**config.mk**
```make
export PLATFORM = ihp-sg13g2
export DESIGN_NAME = hazard_stall_ctrl
export DESIGN_NICKNAME = d
export VERILOG_FILES = /design/src/rtl/hazard_stall_ctrl.sv
export SDC_FILE = /design/constraint.sdc
export NUM_CORES = 1
export LEC_CHECK = 0
export BUFFER_PORTS_ARGS = -buffer_cell sg13g2_buf_2
export CAP_MARGIN = 20
export CORE_AREA = 18 18 109 112
export DETAILED_ROUTE_END_ITERATION = 8
export DIE_AREA = 0 0 127 130
export GPL_TIMING_DRIVEN = 1
export MAX_ROUTING_LAYER = Metal4
export PLACE_DENSITY_LB_ADDON = 0.2
export SLEW_MARGIN = 20
export SYNTH_ARGS = -nofsm -noshare
export SYNTH_HDL_FRONTEND = slang
export SYNTH_SLANG_ARGS = --single-unit
```
**constraint.sdc**
```tcl
create_clock -name CLK -period 2.3 [get_ports CLK]
set_input_delay 0.46 -clock CLK [delete_from_list [all_inputs] [get_ports CLK]]
set_output_delay 0.46 -clock CLK [all_outputs]
set_load 0.05 [all_outputs]
```
**src/rtl/hazard_stall_ctrl.sv**
```systemverilog
// Pipeline sequencer for the 5-stage datapath: stage write enables, bubble strobes,
// outstanding data-access / halt tracking and a saturating stall-cycle counter.
module hazard_stall_ctrl #(
  parameter int CNT_W = 32
) (
  input  logic             CLK,
  input  logic             RST,
  input  logic             ihit,
  input  logic             dhit,
  input  logic             mem_dREN,
  input  logic             mem_dWEN,
  input  logic             mem_halt,
  input  logic             ex_memread,
  input  logic [4:0]       ex_wsel,
  input  logic [4:0]       id_rs,
  input  logic [4:0]       id_rt,
  input  logic             ex_taken,
  output logic             pcWEN,
  output logic             if_W,
  output logic             id_W,
  output logic             ex_W,
  output logic             mem_W,
  output logic             if_flush,
  output logic             id_flush,
  output logic             halt,
  output logic [CNT_W-1:0] stall_cnt
);

  typedef enum logic [1:0] {
    RUN   = 2'd0,
    DWAIT = 2'd1,
    HALT  = 2'd2
  } state_t;

  state_t state;

  logic dreq;
  logic dfreeze;
  logic ifreeze;
  logic freeze;
  logic loaduse;

  function automatic logic [CNT_W-1:0] sat_inc(input logic [CNT_W-1:0] v);
    if (&v) return v;
    return v + CNT_W'(1);
  endfunction

  assign dreq    = mem_dREN | mem_dWEN;
  assign dfreeze = dreq & ~dhit;
  // A pending data access masks the fetch status entirely.
  assign ifreeze = ~dreq & ~ihit;
  assign freeze  = dfreeze | ifreeze;
  assign loaduse = ex_memread && (ex_wsel != 5'd0) &&
                   ((ex_wsel == id_rs) || (ex_wsel == id_rt));

  always_comb begin
    pcWEN    = 1'b0;
    if_W     = 1'b0;
    id_W     = 1'b0;
    ex_W     = 1'b0;
    mem_W    = 1'b0;
    if_flush = 1'b0;
    id_flush = 1'b0;
    halt     = 1'b0;
    if (RST) begin
      halt = 1'b0;
    end else if (state == HALT) begin
      halt = 1'b1;
    end else if (dfreeze) begin
      pcWEN = 1'b0;
    end else if (dreq) begin
      // Data access completes: retire it, re-issue the fetch via an IF/ID bubble.
      id_W     = 1'b1;
      ex_W     = 1'b1;
      mem_W    = 1'b1;
      if_flush = 1'b1;
    end else if (ifreeze) begin
      pcWEN = 1'b0;
    end else if (ex_taken) begin
      pcWEN    = 1'b1;
      if_W     = 1'b1;
      id_W     = 1'b1;
      ex_W     = 1'b1;
      mem_W    = 1'b1;
      if_flush = 1'b1;
      id_flush = 1'b1;
    end else if (loaduse) begin
      id_W     = 1'b1;
      ex_W     = 1'b1;
      mem_W    = 1'b1;
      id_flush = 1'b1;
    end else begin
      pcWEN = 1'b1;
      if_W  = 1'b1;
      id_W  = 1'b1;
      ex_W  = 1'b1;
      mem_W = 1'b1;
    end
  end

  always_ff @(posedge CLK) begin
    if (RST) begin
      state     <= RUN;
      stall_cnt <= '0;
    end else begin
      case (state)
        RUN: begin
          if (dfreeze)
            state <= DWAIT;
          else if (mem_halt && !freeze)
            state <= HALT;
        end
        DWAIT: begin
          if (dhit)
            state <= RUN;
        end
        HALT:    state <= HALT;
        default: state <= RUN;
      endcase
      if (state != HALT && !pcWEN)
        stall_cnt <= sat_inc(stall_cnt);
    end
  end

endmodule

```
==> Implementation_results.wiki <==
{| class="wikitable"
! Metric !! Value
|-
| Fmax || 575 MHz
|-
| Critical Path Fanout Max || 8
|-
| Net count reported at finish || 397
|-
| Vias in the first global route || 2,082
|-
| Worst-case reg-to-reg path depth || 8
|-
| Outcome || completed
|-
| Cell depth of the worst min-delay path || 1
|-
| Most repeated cell in the gate-level netlist after synthesis || dfrbpq_1
|-
| Final count of negative-setup-slack endpoints || 0
|-
| Half-perimeter wire length of the detailed placement result || 6300 um
|-
| Series of cell instances along the critical path || nand4_1 > nor4_2 > nor2b_2 > a221oi_1 > buf_2 > buf_2 > a21o_1 > a21oi_1
|-
| First-pass GRT wire length || 12,500 um
|-
| Layout Area Growth over Synthesis || 23.3%
|-
| Standby leakage power || 219 nW
|-
| Tightest Pin Transition || 0.458 ns
|-
| Antenna violations before repair || 0
|-
| Setup Fix Bufs, Post-CTS || 0
|-
| Biggest area contributors in the synthesized netlist || dfrbpq_1 (42%), nand3_1 (6.8%), a21o_1 (6.1%)
|-
| Final Power || 0.00124 W
|-
| Diode count || 0
|-
| Drt first pass iters || 4
|-
| Number of nets with antenna violations after routing || 0
|-
| Largest net degree at the start of global routing || 9
|-
| Global-route usage over all layers || 0.0924
|-
| Tap cell instance count || 0
|-
| Commonest cells in the synthesized netlist || dfrbpq_1 (34), nand3_1 (30), inv_1 (28)
|-
| Synthesis Warnings || 1
|-
| Unrepaired setup endpoints after global routing || no
|-
| Initial cell density of the core || 0.484
|-
| Final Slew Violations || 0
|-
| Flip-flop and latch count after synthesis || 34
|-
| Instance count of the mapped netlist || 265
|-
| Rel. slew slack || 0.817
|-
| Sort of element at the start of the critical path || register
|-
| Clock-pin slew of the registers on the worst-case setup and hold paths || 0.04 ns
|-
| Die footprint || 16,500 sq um
|-
| Total overflow reported by the global router || 0
|-
| Worst-Skew Late Latency || 0.22 ns
|-
| Via total after detailed routing || 2,003
|-
| Number of port buffers || 63
|-
| Floorplan Core Area || 8230 sq um
|-
| Vias/cell || 5.31
|-
| Wire length per cell after detailed routing || 20.4 um
|-
| Number of cell rows || 24
|-
| Number of buffers and inverters on the critical path || 2
|-
| Min-delay worst type || reg -> reg
|-
| Kind of critical path || reg -> reg
|-
| Routability congestion estimate || 0.619
|-
| Die W || 127 um
|-
| Data arrival time of the critical path || 1.84 ns
|-
| CTS tree || built
|-
| Critical path data required time || 2.40 ns
|-
| Cell with the most instances on the worst path || buf_2
|-
| Number of clock sinks || 34
|-
| Post-synth cell types || 33
|-
| Critical-path cell with the highest stage delay || nand4_1
|-
| Total wire length after detailed routing || 7700 um
|-
| DRC violation count after routing || 0
|-
| # fillers || 489
|-
| Cell taking the most area after synthesis || dfrbpq_1
|-
| P per Cell Area || 253 nW/um^2
|-
| Number of violations of the max-capacitance limit || 0
|-
| DIE HEIGHT || 130 um
|-
| Worst reg-to-reg setup slack || 0.56 ns
|-
| Setup tns final || 0 ns
|-
| Average footprint of a synthesized cell || 15.0 sq um
|-
| Worst reg2reg path startpoint || stall_cnt[0]
|-
| Number of top-level pins || 64
|-
| Critical R2R Capture || stall_cnt[1]
|-
| Critical path destination || stall_cnt[1]
|-
| Dominant synthesized flop cell || dfrbpq_1
|-
| Maximum cell stage delay along the critical path || 0.26 ns
|-
| Clock skew || 0.00377 ns
|-
| CP Depth || 8
|-
| Fraction of layout instances using a drive strength above 1 || 0.228
|-
| Share of the synthesized area in the top cell type || 0.418
|-
| Clock Tree Root || buf_4
|-
| Iteration-0 DRC count of the detailed router || 98
|-
| Launch point of the worst path || stall_cnt[0]
|-
| Cell area after technology mapping || 3980 sq um
|-
| H-tree depth || 3
|-
| Quantity of hold-fixing buffers added after cts || 0
|-
| Deepest clock path buffer count || 2
|-
| Sequential cell area fraction in the yosys report || 0.418
|-
| Pins over their fanout limit || 0
|-
| Inserted Clock Buffers || 9
|-
| Crit. End Element || register
|-
| Resize count post-CTS || 0
|-
| Family with the most delay on the worst path || simple AND/OR/NAND/NOR gates
|-
| Max rail drop VDD || 2.55 mV
|-
| Hold Violations, Final || 0
|-
| Crit share post-route || 0.756
|-
| Fin crit period || 1.74 ns
|}
==> metal layers <==
metal	up-vias	wire length [um]	GRT usage
Metal3	32	2980	0.0937
Metal2	839	4560	0.183
Metal1	1132	-	-
Metal4	0	156	0
Metal5	-	0	-
==> per-stage QoR <==
step,hold WS [ns],utilization,cell area [sq um],instances,setup WS (ns)
global route,0.316,0.597,4910,377,0.365
detailed placement,0.285,0.577,4750,362,0.337
floorplan,0.259,-,4220,298,0.379
finish,0.296,0.597,4910,377,0.562
global placement,0.285,0.577,4750,362,0.380
CTS,0.298,0.597,4910,377,0.550
==> final cells by class <==
type                       instances  area, sq um  area share
inverter                          28          152      0.0310
timing repair buffer              78          684       0.139
sequential                        34         1670       0.339
tie                               34          247      0.0502
clock inverter                     6         32.7     0.00665
multi-input combinational        188         2000       0.407
clock buffer                       9          131      0.0266
==> worst register-to-register path, stage delays in order, from the launching register on <==
cell and delay [ns]:
dfrbpq_1 0.24, nand4_1 0.26, nor4_2 0.26, nor2b_2 0.18, a221oi_1 0.22, buf_2 0.16, buf_2 0.12, a21o_1 0.13
a21oi_1 0.06
==> state kept, by name (all words and copies together), names as in the netlist <==
register,cells
state,2
stall_cnt,32
==> logic make-up after synthesis <==
group | synth area share
buffers and inverters | 0.0779
other | 0.00182
and+or+nand+nor | 0.272
AOI/OAI and AO/OA | 0.144
DFF | 0.418
xor gates and xnor gates | 0.0401
muxes | 0.0455
==> where the power goes <==
part / internal, W / switching (W)
clock network: 0.000151 / 0.000145
registers: 0.000811 / 0.00000701
logic: 0.0000447 / 0.0000829
==> worst min-delay path by stage <==
stage | slack (ns) | from | endpoint
global route | 0.32 | state[0] | state[1]
finish | 0.30 | state[0] | state[1]
global placement | 0.29 | state[0] | state[1]
floorplan | 0.26 | state[0] | state[1]
CTS | 0.30 | state[0] | state[1]
detailed placement | 0.29 | state[0] | state[1]
==> cells in the final DEF (no fill, tap or decap), types with 4 or more instances in the layout <==
master,count
buf_4,9
and2_1,4
and4_1,4
a21oi_1,18
nand3_1,30
mux2_1,10
tiehi,34
a21oi_2,7
nor2_1,27
nand2_1,8
a21o_1,19
dfrbpq_1,34
inv_1,34
nor2b_1,11
buf_1,13
nor3_1,9
nor4_1,6
buf_2,65
nand4_1,10
xor2_1,10
(Power assumes the default switching activity.)
